`config.mk`:
```
export PLATFORM = asap7
export DESIGN_NAME = sim_verdict
export DESIGN_NICKNAME = d
export VERILOG_FILES = /design/src/rtl/sim_verdict.sv
export SDC_FILE = /design/constraint.sdc
export NUM_CORES = 1
export LEC_CHECK = 0
export ABC_AREA = 1
export BUFFER_PORTS_ARGS = -buffer_cell BUFx2_ASAP7_75t_R
export CAP_MARGIN = 0
export CORE_MARGIN = 1
export CORE_UTILIZATION = 57
export CORNER = WC
export DETAILED_ROUTE_END_ITERATION = 7
export GPL_TIMING_DRIVEN = 0
export PLACE_DENSITY = 0.89
export SLEW_MARGIN = 20
export SYNTH_ARGS = -nofsm -noshare
export SYNTH_HDL_FRONTEND = slang
export SYNTH_SLANG_ARGS = --single-unit
```
`constraint.sdc`:
```
# times in ps, capacitances in fF
create_clock -name clk -period 735 [get_ports clk]
set_input_delay 147 -clock clk [delete_from_list [all_inputs] [get_ports clk]]
set_output_delay 147 -clock clk [all_outputs]
set_load 0.5 [all_outputs]
```
`src/rtl/sim_verdict.sv`:
```
// sim_verdict: harness pass/fail verdict FSM with check counters.
// Ports: clk, reset (async, high), cyc_cnt[31:0], start, check_valid,
//   check_ok, done in; passed, failed, chk_cnt[15:0], err_cnt[15:0],
//   state[2:0] (IDLE=0 RUN=1 DRAIN=2 PASS=3 FAIL=4) out.
// Optional macro SIM_VERDICT_TIMEOUT_EN adds the MAX_CYC watchdog.
module sim_verdict #(
  parameter int MIN_CHECKS = 1,
  parameter int DRAIN_CYC  = 4,
  parameter int MAX_CYC    = 1000
) (
  input  logic        clk,
  input  logic        reset,
  input  logic [31:0] cyc_cnt,
  input  logic        start,
  input  logic        check_valid,
  input  logic        check_ok,
  input  logic        done,
  output logic        passed,
  output logic        failed,
  output logic [15:0] chk_cnt,
  output logic [15:0] err_cnt,
  output logic [2:0]  state
);

  typedef enum logic [2:0] {
    S_IDLE  = 3'd0,
    S_RUN   = 3'd1,
    S_DRAIN = 3'd2,
    S_PASS  = 3'd3,
    S_FAIL  = 3'd4
  } st_t;

  localparam logic [7:0]  DRN   = 8'(DRAIN_CYC);
  localparam logic [16:0] MIN_C = 17'(MIN_CHECKS);

  st_t         st_q, st_d;
  logic [7:0]  drn_q, drn_d;
  logic [15:0] chk_q, chk_d;
  logic [15:0] err_q, err_d;
  logic        pass_q, fail_q;
  logic        active, ok_chk, bad_chk, timeout;

  assign active  = (st_q == S_RUN) || (st_q == S_DRAIN);
  assign ok_chk  = active && check_valid && check_ok;
  assign bad_chk = active && check_valid && !check_ok;

`ifdef SIM_VERDICT_TIMEOUT_EN
  assign timeout = active && (cyc_cnt >= 32'(MAX_CYC));
`else
  logic unused_cyc;
  assign unused_cyc = ^{cyc_cnt, 32'(MAX_CYC)};
  assign timeout    = 1'b0;
`endif

  always_comb begin
    st_d  = st_q;
    drn_d = drn_q;
    chk_d = chk_q;
    err_d = err_q;
    if (ok_chk && (chk_q != 16'hFFFF))
      chk_d = chk_q + 16'd1;
    if (bad_chk && (err_q != 16'hFFFF))
      err_d = err_q + 16'd1;
    unique case (st_q)
      S_IDLE: begin
        if (start)
          st_d = S_RUN;
      end
      S_RUN: begin
        if (bad_chk) begin
          st_d = S_FAIL;
        end else if (done) begin
          st_d  = S_DRAIN;
          drn_d = DRN;
        end
      end
      S_DRAIN: begin
        drn_d = drn_q - 8'd1;
        if (bad_chk) begin
          st_d = S_FAIL;
        end else if (drn_q == 8'd1) begin
          // verdict uses counts that include this last cycle's check
          if ((err_d == 16'd0) && ({1'b0, chk_d} >= MIN_C))
            st_d = S_PASS;
          else
            st_d = S_FAIL;
        end
      end
      default: ;
    endcase
    if (timeout)
      st_d = S_FAIL;
  end

  always_ff @(posedge clk or posedge reset) begin
    if (reset) begin
      st_q   <= S_IDLE;
      drn_q  <= 8'd0;
      chk_q  <= 16'd0;
      err_q  <= 16'd0;
      pass_q <= 1'b0;
      fail_q <= 1'b0;
    end else begin
      st_q   <= st_d;
      drn_q  <= drn_d;
      chk_q  <= chk_d;
      err_q  <= err_d;
      pass_q <= (st_d == S_PASS);
      fail_q <= (st_d == S_FAIL);
    end
  end

  assign passed  = pass_q;
  assign failed  = fail_q;
  assign chk_cnt = chk_q;
  assign err_cnt = err_q;
  assign state   = st_q;

endmodule
```
Word-level counts from Yosys, hierarchy flattened. Cells that the tools add are included.

Bits in registers: 45. Bits in latches: 0. Bits in writable memories: 0. ROM bits: 0. Output and inout port bits: 37. Logic and storage cells: 43. Memories kept: 0.

Add/sub/neg operators: 3. $mul: 0. Divide/modulo/power cells: 0. Magnitude comparators: 1. Equal/unequal tests: 9. Shifts and indexed selects: 0. Multiplexer cells: 12. Bitwise logic cells: 0. Reductions and logical operators: 12.

Operator list (number): adder 16 x 1 -> 16 bit, second input constant (2); two-way mux 16 bit (2); inequality test 16 bit, second input constant (2); two-way mux 3 bit (6); >= comparator 16 x 1 -> 1 bit, second input constant (1); logical NOT 16 bit (1); two-way mux 8 bit (2); case mux 8 bit (2 select lines) (1); case mux 3 bit (3 select lines) (1); == test 8 x 1 -> 1 bit, second input constant (1); subtractor 8 x 1 -> 8 bit, second input constant (1); == test 3 x 2 -> 1 bit, second input constant (2); logical AND 1 bit (6); inequality test 2 bit, second input constant (2); == test 3 x 1 -> 1 bit, second input constant (1); == test 3 bit, second input constant (1); logical NOT 3 bit (1); AND reduction 3 bit (1); nonzero test 2 bit (1); logical NOT 1 bit (1); logical OR 1 bit (1).

Depth between registers and ports, before layout. Gate-level depths: netlist (run 1).

Depth after elaboration: 13. Depth in mapped cells: 19. Depth with buffers taken out: 16.

Worst setup path after synthesis (run 1). Ideal clock, no wire load.

Path kind: reg-to-reg. Start point: register st_q[0] (netlist: state[0]). End point: register pass_q (netlist: passed). Data arrival time: 638.3 ps. Required time: 698.8 ps. Path slack: 60.4 ps. Stages on the path, launching flop included: 19. Period minus slack after synthesis: 674.6 ps. Cells stage by stage: DFFASRHQNx1 > NAND2x2 > NOR2x2 > OAI21x1 > NOR2x2 > NAND2x2 > BUFx12f > NAND2x2 > OAI21x1 > NOR2x2 > NAND2x1 > NOR2x1 > NAND2x2 > NAND2x1 > AO21x1 > BUFx6f > INVx3 > OAI21x1 > NOR2x2.

Longest elaborated chain between the ends: 13. Elaborated cells between the ends (all ways): 22. Classes of those cells: order compare: 1; eq/ne: 3; mux: 9; reduce/logical: 9.

RTL lines: from (decl) (RTL line 36) `st_t st_q, st_d;`; from (signal assigned) (RTL line 104) `st_q <= st_d;`; == test 3 x 1 -> 1 bit / == test 3 x 2 -> 1 bit (equally long branches) (RTL line 43) `assign active = (st_q == S_RUN) || (st_q == S_DRAIN);`; logical OR 1 bit * (RTL line 43); logical AND 1 bit * (2 in a row) (RTL line 44) `assign ok_chk = active && check_valid && check_ok;`; logical AND 1 bit * (RTL line 60) `if (ok_chk && (chk_q != 16'hFFFF))`; two-way mux 16 bit * (RTL line 60); named net chk_d[14] (RTL line 38) `logic [15:0] chk_q, chk_d;`; >= comparator 16 x 1 -> 1 bit * (RTL line 83) `if ((err_d == 16'd0) && ({1'b0, chk_d} >= MIN_C))`; logical AND 1 bit * (RTL line 83); two-way mux 3 bit * (RTL line 83); two-way mux 3 bit * (RTL line 81) `end else if (drn_q == 8'd1) begin`; two-way mux 3 bit * (RTL line 79) `if (bad_chk) begin`; case mux 3 bit (3 select lines) * (RTL line 64) `unique case (st_q)`; named net st_d[2] (RTL line 36); == test 3 x 2 -> 1 bit * (RTL line 108) `pass_q <= (st_d == S_PASS);`; to (signal assigned) (RTL line 108); to (decl) (RTL line 40) `logic pass_q, fail_q;`.

The timed path passes the listed nets; every way through them passes the cells marked *. A chain may end at the register's enable or synchronous reset.

Worst setup path after layout (run 1).
Start point: register chk_q[0] (netlist: chk_cnt[0]). End point: register pass_q (netlist: passed).

Longest elaborated chain between the ends: 10. Elaborated cells between the ends (all ways): 11. Classes of those cells: add/sub: 1; order compare: 1; eq/ne: 2; mux: 5; reduce/logical: 2.

RTL lines: from (decl) (RTL line 38); from (signal assigned) (RTL line 106) `chk_q <= chk_d;`; parallel branches: the longest is 2 deep, another holds adder 16 x 1 -> 16 bit; two-way mux 16 bit * (RTL line 60); named net chk_d[13] (RTL line 38); >= comparator 16 x 1 -> 1 bit * (RTL line 83); logical AND 1 bit * (RTL line 83); two-way mux 3 bit * (RTL line 83); two-way mux 3 bit * (RTL line 81); two-way mux 3 bit * (RTL line 79); case mux 3 bit (3 select lines) * (RTL line 64); named net st_d[2] (RTL line 36); == test 3 x 2 -> 1 bit * (RTL line 108).

Mark *: on every way through the listed nets, which the timed path passes.

==> results.yml, run 1 <==
route:
  post_drt_wl_per_cell_microns: 1.63
  vias: 3679
  first_pass_iters: 3
  drc: 0
  drt_wl_total_microns: 968
  routed_via_density: 6.20
  drt_iter0_markers: 57
  ant_nets: 0
placement:
  dp_hpwl_microns: 791
  pre_cts_ws_ps: 5.59
  routabilityCongestion: 0.567
  port_buffers: 42
synthesis:
  synthFlopType: "DFFASRHQNx1"
  ys_seq_elements: 45
  synth_area_per_cell_sq_um: 0.126
  yosysWarnings: 1
  synth_cell_types: 31
  syn_inst: 419
  synth_area_sq_um: 52.7
  async_reset_ff_frac: 1.00
  seq_area_frac_synth: 0.324
timing:
  tns_ps: 0
  rsz0062_at_grt: "no"
  fin_crit_sh: 0.964
  setup_slack_ps: 26.8
  period_needed_ps: 708
  slew_violations: 0
  timing.fmax_ghz: 1.41
  final.setup_skew_ps: 10.1
  hold_violations: 0
  relSlewSlack: 0.651
  worst_pin_slew_ps: 112
  setup_violations: 0
final_layout:
  nFillCells: 460
  final_cell_mix: "INVx1 (75), NOR2x1 (72), BUFx2 (58)"
  area.growth.synth_to_final_pct: 16.6
  finish.net_count: 560
  drive_gt1_frac: 0.254
  num_antenna_cells: 0
  final_common_cell: "INVx1"
floorplanning:
  initial_core_util: 0.583
  fp.dieW_microns: 11.6
  core_area_sq_um: 90.3
  row_count: 35
  die_area_sq_um: 135
  die_h_microns: 11.6
  io_pins: 75
grt:
  grt-ovfl-total: 0
  grt_max_degree: 22
  grt_pass1_vias: 3471
  grt_pass1_wl_microns: 1580
  grt_use_total: 0.0890
setup_path:
  crit_path_start_kind: "flip-flop"
  worst-path-max-fanout: 10
  worstSetupEndpointType: "flip-flop"
  cp_data_required_time_ps: 792
  path_class: "reg2reg"
  critPathArrivalTime_ps: 765
clock_tree:
  htreeDepth: 2
  cts_max_path_buffers: 2
  ctsHoldBuffers: 0
  clk_pin_slew_ps: 66
  cts_tree: "done"
  clkSinkCount: 45
  cts_buffers: 5
  worstSkewPairLatency_ps: 85
  cts.repair.resized: 0
  cts_root_buf: "BUFx2"
hold_path:
  hold_path_class: "in2async"
power:
  ir_drop_v: 0.00152
  pwr_density_cell_nw_per_um2: 4150
  p_leak_nw: 653
status:
  status: "finished, final reports clean"
job:
  drv_cap: 0
==> per-layer routing <==
metal | global-route usage | wire [microns]
M6 | 0 | 0
M4 | 0.0201 | 78
M2 | 0.197 | 356
M7 | 0 | 0
M3 | 0.196 | 513
M5 | 0.0171 | 19
==> cell type report <==
cell class                      instances  area (sq um)  area share
Timing Repair Buffer                   52          4.07      0.0662
Tie cell                               45          1.97      0.0320
Clock inverter                          1        0.0729     0.00119
Inverter                               79          3.57      0.0582
Sequential cell                        45          17.1       0.278
Clock buffer                            7         0.612     0.00997
Buffer                                  7         0.860      0.0140
Multi-Input combinational cell        287          31.2       0.507
Tap cell                               70          2.04      0.0332
==> synthesized netlist by cell type (2+ instances only) <==
| cell type | instances | area (sq um) |
|---|---|---|
| AO21x1 | 11 | 0.962 |
| NAND2x1 | 51 | 4.46 |
| NOR2x1 | 72 | 6.30 |
| INVx1 | 76 | 3.32 |
| OA21x2 | 2 | 0.204 |
| NAND3x1 | 12 | 1.92 |
| XOR2x2 | 26 | 4.17 |
| AND3x1 | 7 | 0.612 |
| NOR3x1 | 5 | 0.802 |
| BUFx2 | 3 | 0.219 |
| AOI21x1 | 13 | 1.52 |
| OR2x2 | 2 | 0.175 |
| BUFx6f | 2 | 0.292 |
| NOR2x2 | 6 | 0.875 |
| OAI21x1 | 45 | 5.25 |
| DFFASRHQNx1 | 45 | 17.1 |
| AND4x1 | 2 | 0.204 |
| AND2x2 | 17 | 1.49 |
| NAND2x2 | 8 | 1.17 |
| OAI22x1 | 3 | 0.437 |
==> power breakdown <==
part           switching (W)  total [W]  internal [W]
logic              0.0000765   0.000143     0.0000661
registers          0.0000157  0.0000823     0.0000665
clock network      0.0000189  0.0000295     0.0000106
==> per-stage QoR <==
stage          instance area, sq um  hold slack [ps]  power, W   util  std cells
2_1_floorplan                  54.6             89.9  0.000202      -        463
3_3_place_gp                   59.7             93.7  0.000223  0.661        575
3_5_place_dp                   60.1             95.3  0.000227  0.666        577
4_1_cts                        60.8             62.9  0.000255  0.673        585
5_1_grt                        61.4             56.7  0.000265  0.680        593
6_report                       61.4             63.3  0.000255  0.680        593
==> kinds of logic (layout without fill, tap and decap cells) <==
| family | count (synthesis) | count (layout) | synth area share |
|---|---|---|---|
| compound gates | 76 | 76 | 0.164 |
| xor+xnor | 27 | 27 | 0.0822 |
| buf+inv | 86 | 146 | 0.0836 |
| flops | 45 | 45 | 0.324 |
| other cells | 1 | 45 | 0.000830 |
| simple gates | 184 | 184 | 0.345 |
==> final timing paths <==
| path | start | to | slack, ps | depth (start not counted) |
|---|---|---|---|---|
| worst min-delay path | reset | chk_cnt[0] | 63 | 2 |
| max in group asynchronous | reset | passed | 584 | 3 |
| worst min register to register | drn_q[7] | drn_q[7] | 96 | 1 |
| min in group clk | drn_q[7] | drn_q[7] | 96 | 1 |
| worst max register to register | chk_cnt[0] | passed | 27 | 17 |
| worst max-delay path | chk_cnt[0] | passed | 27 | 17 |
==> timing repair <==
item,4_1_cts,5_1_grt
setup buffers,0,8
setup endpoints to repair,0,2
hold endpoints to repair,0,0
==> state kept, by name, summed over array words and instances (netlist names) <==
register  cells
chk_cnt      16
passed        1
err_cnt      16
drn_q         8
failed        1
state         3
==> critical path, stage by stage (launching register included) <==
cell         delay [ps]
DFFASRHQNx1         123
NOR2x1               49
AND2x2               47
AND2x2               33
NAND2x1              55
NAND2x2              49
BUFx12f              46
OAI21x1              34
NOR2x1               25
NAND2x1              25
NOR2x1               26
NAND2x2              27
NAND2x1              22
AO21x1               40
BUFx6f               30
INVx3                10
OAI21x1              18
NOR2x2               17
(Power assumes the default switching activity.)
==> run 2: changes to the inputs <==
==> constraint.sdc (replaced) <==
# times in ps, capacitances in fF
create_clock -name clk -period 735 [get_ports clk]
set_input_delay 36.75 -clock clk [delete_from_list [all_inputs] [get_ports clk]]
set_output_delay 36.75 -clock clk [all_outputs]
set_load 0.5 [all_outputs]
==> run 2 against run 1 <==
Register-to-register slack improved by 3 ps. Global-route usage is essentially flat. Worst setup slack improved by 2.9 ps. Clock power about the same. Sequential share of layout area down 0.099 points. Count of clock-buffer cells in the layout is the same. Power is 0.11% higher. Sequential cell count unchanged. Die area unchanged. Non-clock buffer count is 3 higher. Combinational power barely moved. Wire length shrank 0.10%.
==> results.yml, run 2 (synthesis results as in run 1) <==
final_layout:
  nFillCells: 458
  regArea_sq_um: 17.1
  num_antenna_cells: 0
  final_common_cell: "INVx1"
  multi_input_area_sq_um: 31.2
  postLayoutCellArea_sq_um: 61.6
  final_cell_mix: "INVx1 (75), NOR2x1 (72), BUFx2 (61)"
  drive_gt1_frac: 0.259
  area.growth.synth_to_final_pct: 17.0
  finish.net_count: 563
setup_path:
  worst-path-max-fanout: 10
  crit_path_start_kind: "flip-flop"
  cp_data_required_time_ps: 792
  worstSetupEndpointType: "flip-flop"
  path_class: "reg2reg"
  critPathArrivalTime_ps: 762
route:
  post_drt_wl_per_cell_microns: 1.62
  wl_m2_microns: 351
  routed_via_density: 6.25
  wl_m4_microns: 81
  ant_nets: 0
  route.m3.wl_microns: 515
  vias: 3723
  first_pass_iters: 3
  drc: 0
  drt_wl_total_microns: 967
  highest_layer: "M5"
  drt_iter0_markers: 67
timing:
  worst_pin_slew_ps: 105
  timing.fmax_ghz: 1.42
  tns_ps: 0
  hold_violations: 0
  final.setup_skew_ps: 10.2
  period_needed_ps: 705
  fin_crit_sh: 0.960
  rsz0062_at_grt: "no"
  slew_violations: 0
  relSlewSlack: 0.671
  setup_violations: 0
clock_tree:
  cts_root_buf: "BUFx2"
  cts_tree: "done"
  worstSkewPairLatency_ps: 85
  cts.repair.resized: 0
  clkSinkCount: 45
  cts_buffers: 5
  clk_pin_slew_ps: 66
  cts_max_path_buffers: 2
  htreeDepth: 2
placement:
  port_buffers: 42
  dp_hpwl_microns: 791
  placed_cell_area_sq_um: 60.1
  routabilityCongestion: 0.567
floorplanning:
  die_area_sq_um: 135
  die_h_microns: 11.6
  fp.dieW_microns: 11.6
  core_area_sq_um: 90.3
  initial_core_util: 0.583
  io_pins: 75
  row_count: 35
grt:
  grt_pass1_vias: 3472
  grt-ovfl-total: 0
  grt_max_degree: 22
  grt_pass1_wl_microns: 1580
  grt_use_total: 0.0891
hold_path:
  hold_path_class: "in2reg"
power:
  pwr_density_cell_nw_per_um2: 4140
  ir_drop_v: 0.00152
  p_leak_nw: 656
  power_w: 0.000255
status:
  status: "finished, final reports clean"
job:
  drv_cap: 0
run 2: repair_timing:
| item | in CTS | in global routing |
|---|---|---|
| endpoints found under the setup margin | 0 | 2 |
| endpoints found under the hold margin | 10 | 4 |
| hold buffers | 2 | 1 |
| setup buffers | 0 | 8 |
run 2: cell type report:
class                           instances  area share
Timing Repair Buffer                   55      0.0695
Multi-Input combinational cell        287       0.506
Clock inverter                          1     0.00118
Buffer                                  7      0.0140
Inverter                               79      0.0579
Clock buffer                            7     0.00993
Tap cell                               70      0.0331
Sequential cell                        45       0.277
Tie cell                               45      0.0319
run 2: path summary, 6_finish.rpt:
kind	from	endpoint	slack (ps)	cells past startpoint
hold reg to reg	drn_q[7]	drn_q[7]	96	1
setup / recovery	chk_cnt[0]	passed	30	17
setup reg to reg	chk_cnt[0]	passed	30	17
hold / removal	check_ok	err_cnt[7]	17	4
max in group asynchronous	reset	passed	613	6
min in group asynchronous	reset	chk_cnt[0]	31	5
run 2: critical path, stage by stage, from the launching register on:
cell and delay, ps:
DFFASRHQNx1 123, NOR2x1 49, AND2x2 48, AND2x2 33, NAND2x1 52, NAND2x2 48
BUFx12f 45, OAI21x1 38, NOR2x2 26, NAND2x1 22, NOR2x1 23, NAND2x2 27
NAND2x1 22, AO21x1 40, BUFx6f 30, INVx3 10, OAI21x1 18, NOR2x2 17
run 2: power breakdown:
part / switching, W / internal (W)
Sequential: 0.0000157 / 0.0000665
Clock: 0.0000189 / 0.0000106
Combinational: 0.0000767 / 0.0000662
Total: 0.000111 / 0.000143
run 2: per-layer routing:
layer | up-vias | global-route usage
M4 | 29 | 0.0198
M6 | 0 | 0
M7 | - | 0
M5 | 0 | 0.0171
M3 | 182 | 0.196
M2 | 2064 | 0.197
M1 | 1448 | -
run 2: stage by stage:
step | cells | hold slack (ps) | utilization | worst slack [ps]
global route | 596 | 12.4 | 0.682 | 2.13
global placement | 575 | 93.7 | 0.661 | 11.1
finish | 596 | 17.2 | 0.682 | 29.7
CTS | 587 | 4.73 | 0.675 | 1.57
floorplan | 463 | 72.8 | - | 60.4
detailed placement | 577 | 58.9 | 0.666 | 5.59
==> run 3: changes to the inputs <==
--- a/config.mk
+++ b/config.mk
@@ -5,15 +5,15 @@
 export SDC_FILE = /design/constraint.sdc
 export NUM_CORES = 1
 export LEC_CHECK = 0
-export ABC_AREA = 1
+export ABC_AREA = 0
 export BUFFER_PORTS_ARGS = -buffer_cell BUFx2_ASAP7_75t_R
 export CAP_MARGIN = 0
 export CORE_MARGIN = 1
-export CORE_UTILIZATION = 57
+export CORE_UTILIZATION = 56
 export CORNER = WC
 export DETAILED_ROUTE_END_ITERATION = 7
 export GPL_TIMING_DRIVEN = 0
-export PLACE_DENSITY = 0.89
+export PLACE_DENSITY = 0.9
 export SLEW_MARGIN = 20
 export SYNTH_ARGS = -nofsm -noshare
 export SYNTH_HDL_FRONTEND = slang
==> constraint.sdc (replaced) <==
# times in ps, capacitances in fF
create_clock -name clk -period 735 [get_ports clk]
set_input_delay 36.75 -clock clk [delete_from_list [all_inputs] [get_ports clk]]
set_output_delay 36.75 -clock clk [all_outputs]
set_load 5 [all_outputs]
==> run 3 against run 2 <==
Sequential share of layout area rose by 5.3 points. Critical path depth fell by 7. Die area fell by 13%. Worst setup slack got worse by 2.2 ps. Utilization fell by 0.15 points. Largest power group is now sequential cells. Critical endpoint is now failed. First-iteration DRC count rose by 12%. Global-route usage fell by 0.13 points. Count of clock-buffer cells in the layout fell by 1. Fmax fell by 0.31%. Cell area fell by 16%.
==> results.yml, run 3 <==
status:
  status: "finished, final reports clean"
floorplanning:
  die_area_sq_um: 117
  initial_core_util: 0.575
  io_pins: 75
  core_area_sq_um: 76.0
  fp.dieW_microns: 10.8
  die_h_microns: 10.8
  row_count: 32
power:
  p_leak_nw: 609
  pwr_density_cell_nw_per_um2: 1430
  ir_drop_v: 0.000650
job:
  drv_cap: 0
grt:
  grt_max_degree: 26
  grt-ovfl-total: 0
  grt_use_total: 0.0878
  grt_pass1_wl_microns: 1400
  grt_pass1_vias: 3137
setup_path:
  crit_path_start_kind: "flip-flop"
  path_cells: "OR3x2 -> OR4x1 -> BUFx6f -> OA211x2 -> OA33x2 -> OR4x2 -> OR4x1 -> AO21x1 -> BUFx6f -> AOI211x1"
  worst-path-max-fanout: 10
  critPathArrivalTime_ps: 765
  critical_path.max_stage_delay_ps: 142
  crit_slowest_cell: "DFFASRHQNx1"
  path_class: "reg2reg"
  cp_data_required_time_ps: 792
  worstSetupEndpointType: "flip-flop"
timing:
  rsz0062_at_grt: "no"
  fin_crit_sh: 0.963
  period_needed_ps: 707
  final.setup_skew_ps: 12.3
  timing.fmax_ghz: 1.41
  setup_violations: 0
  hold_violations: 0
  setup_slack_ps: 27.5
  slew_violations: 0
  relSlewSlack: 0.556
  fin_hold_ws_ps: 5.50
  worst_pin_slew_ps: 142
  tns_ps: 0
clock_tree:
  cts_root_buf: "BUFx2"
  cts_buffers: 5
  clk_pin_slew_ps: 68
  worstSkewPairLatency_ps: 87
  cts_tree: "done"
  cts_max_path_buffers: 2
  cts_setup_buffers: 0
  clkSinkCount: 45
  htreeDepth: 2
synthesis:
  synth_common_cells: "INVx1 (52), DFFASRHQNx1 (45), AND3x1 (23), AO21x1 (21), XNOR2x2 (19)"
  async_reset_ff_frac: 1.00
  synth_cell_types: 39
  seq_area_frac_synth: 0.390
  ys_seq_elements: 45
  synth_area_sq_um: 43.7
  synth_area_per_cell_sq_um: 0.137
  yosys.area.top_type_share: 0.390
  yosys-top-cells-area: "DFFASRHQNx1 (39%), XNOR2x2 (7.0%), INVx1 (5.2%), AND3x1 (4.6%), AO21x1 (4.2%)"
  syn_inst: 319
  synth.most_common_cell: "INVx1"
  synth_top_area_cell: "DFFASRHQNx1"
  yosysWarnings: 1
  synthFlopType: "DFFASRHQNx1"
route:
  post_drt_wl_per_cell_microns: 1.74
  routed_via_density: 6.97
  first_pass_iters: 2
  drc: 0
  drt_iter0_markers: 75
  ant_nets: 0
  drt_wl_total_microns: 836
  vias: 3346
hold_path:
  hold_path_class: "in2reg"
final_layout:
  regArea_sq_um: 17.1
  utilization: 0.681
  nFillCells: 400
  final_common_cell: "BUFx2"
  finish.net_count: 453
  num_antenna_cells: 0
  drive_gt1_frac: 0.315
  area.growth.synth_to_final_pct: 18.4
  multi_input_area_sq_um: 23.5
  final_cell_mix: "BUFx2 (54), INVx1 (51), DFFASRHQNx1 (45), TIEHIx1 (45), AND3x1 (23)"
placement:
  routabilityCongestion: 0.594
  dp_hpwl_microns: 648
  pre_cts_ws_ps: 44.6
  port_buffers: 42
run 3: cell types whose count changed after synthesis, moves of 10 or more:
cell     before  now
AND3x1        7   23
AO21x1       11   21
INVx1        76   52
NAND2x1      51   13
NOR2x1       72   13
OA21x2        2   15
OAI21x1      45    5
OR3x1         1   13
OR4x1         1   16
XNOR2x2       1   19
XOR2x2       26    2
run 3: stage by stage:
stage	instance area (sq um)	cells	power (W)
2_1_floorplan	45.7	363	0.0000441
3_5_place_dp	50.9	470	0.0000452
4_1_cts	51.8	480	0.0000740
6_report	51.8	480	0.0000740
3_3_place_gp	50.6	469	0.0000448
5_1_grt	51.8	480	0.0000762
run 3: per-layer routing:
layer / part of all wire / track usage / wire length, microns
M7: 0 / 0 / 0
M3: 0.52 / 0.187 / 433
M6: 0 / 0 / 0
M2: 0.36 / 0.195 / 297
M4: 0.099 / 0.0234 / 83
M5: 0.026 / 0.0208 / 22
run 3: power by group:
group / leakage [nW] / internal [W] / switching, W
sequential: 112 / 0.0000399 / 0
clock: 11.1 / 0.0000110 / 0.0000190
combinational: 486 / 0.000000799 / 0.00000276
run 3: cells by family after synthesis:
| kind of cell | count (synthesis) | share of synthesized area |
|---|---|---|
| flops | 45 | 0.390 |
| compound gates | 63 | 0.166 |
| other cells | 1 | 0.00100 |
| buf+inv | 61 | 0.0717 |
| simple gates | 127 | 0.290 |
| xor+xnor | 22 | 0.0810 |
run 3: final timing paths:
kind	startpoint	to	slack, ps	cells after the start
max	chk_cnt[0]	failed	28	10
min	start	failed	5	4
max reg2reg	chk_cnt[0]	failed	28	10
min reg2reg	drn_q[3]	drn_q[3]	97	1
max in group asynchronous	reset	chk_cnt[6]	622	5
min in group asynchronous	reset	err_cnt[8]	12	4
run 3: repair_timing:
action | CTS | global route
hold buffers | 2 | 0
resized for setup | 0 | 0
endpoints found under the hold margin | 20 | 0
run 3: critical path, delay by kind of cell (launching register included):
kind | cells | cell delay [ps]
flip-flops | 1 | 142
buffers and inverters | 2 | 67
AO/OA/AOI/OAI | 4 | 184
AND/OR/NAND/NOR | 4 | 284
run 3: final cells by class:
type	count	share of cell area
clock inverters	2	0.00282
flip-flops and latches	45	0.329
tie cells	45	0.0380
repair buffers	45	0.0681
plain buffers	9	0.0166
clock buffers	6	0.0110
well taps	64	0.0360
multi-input cells	212	0.454
inverters	52	0.0445
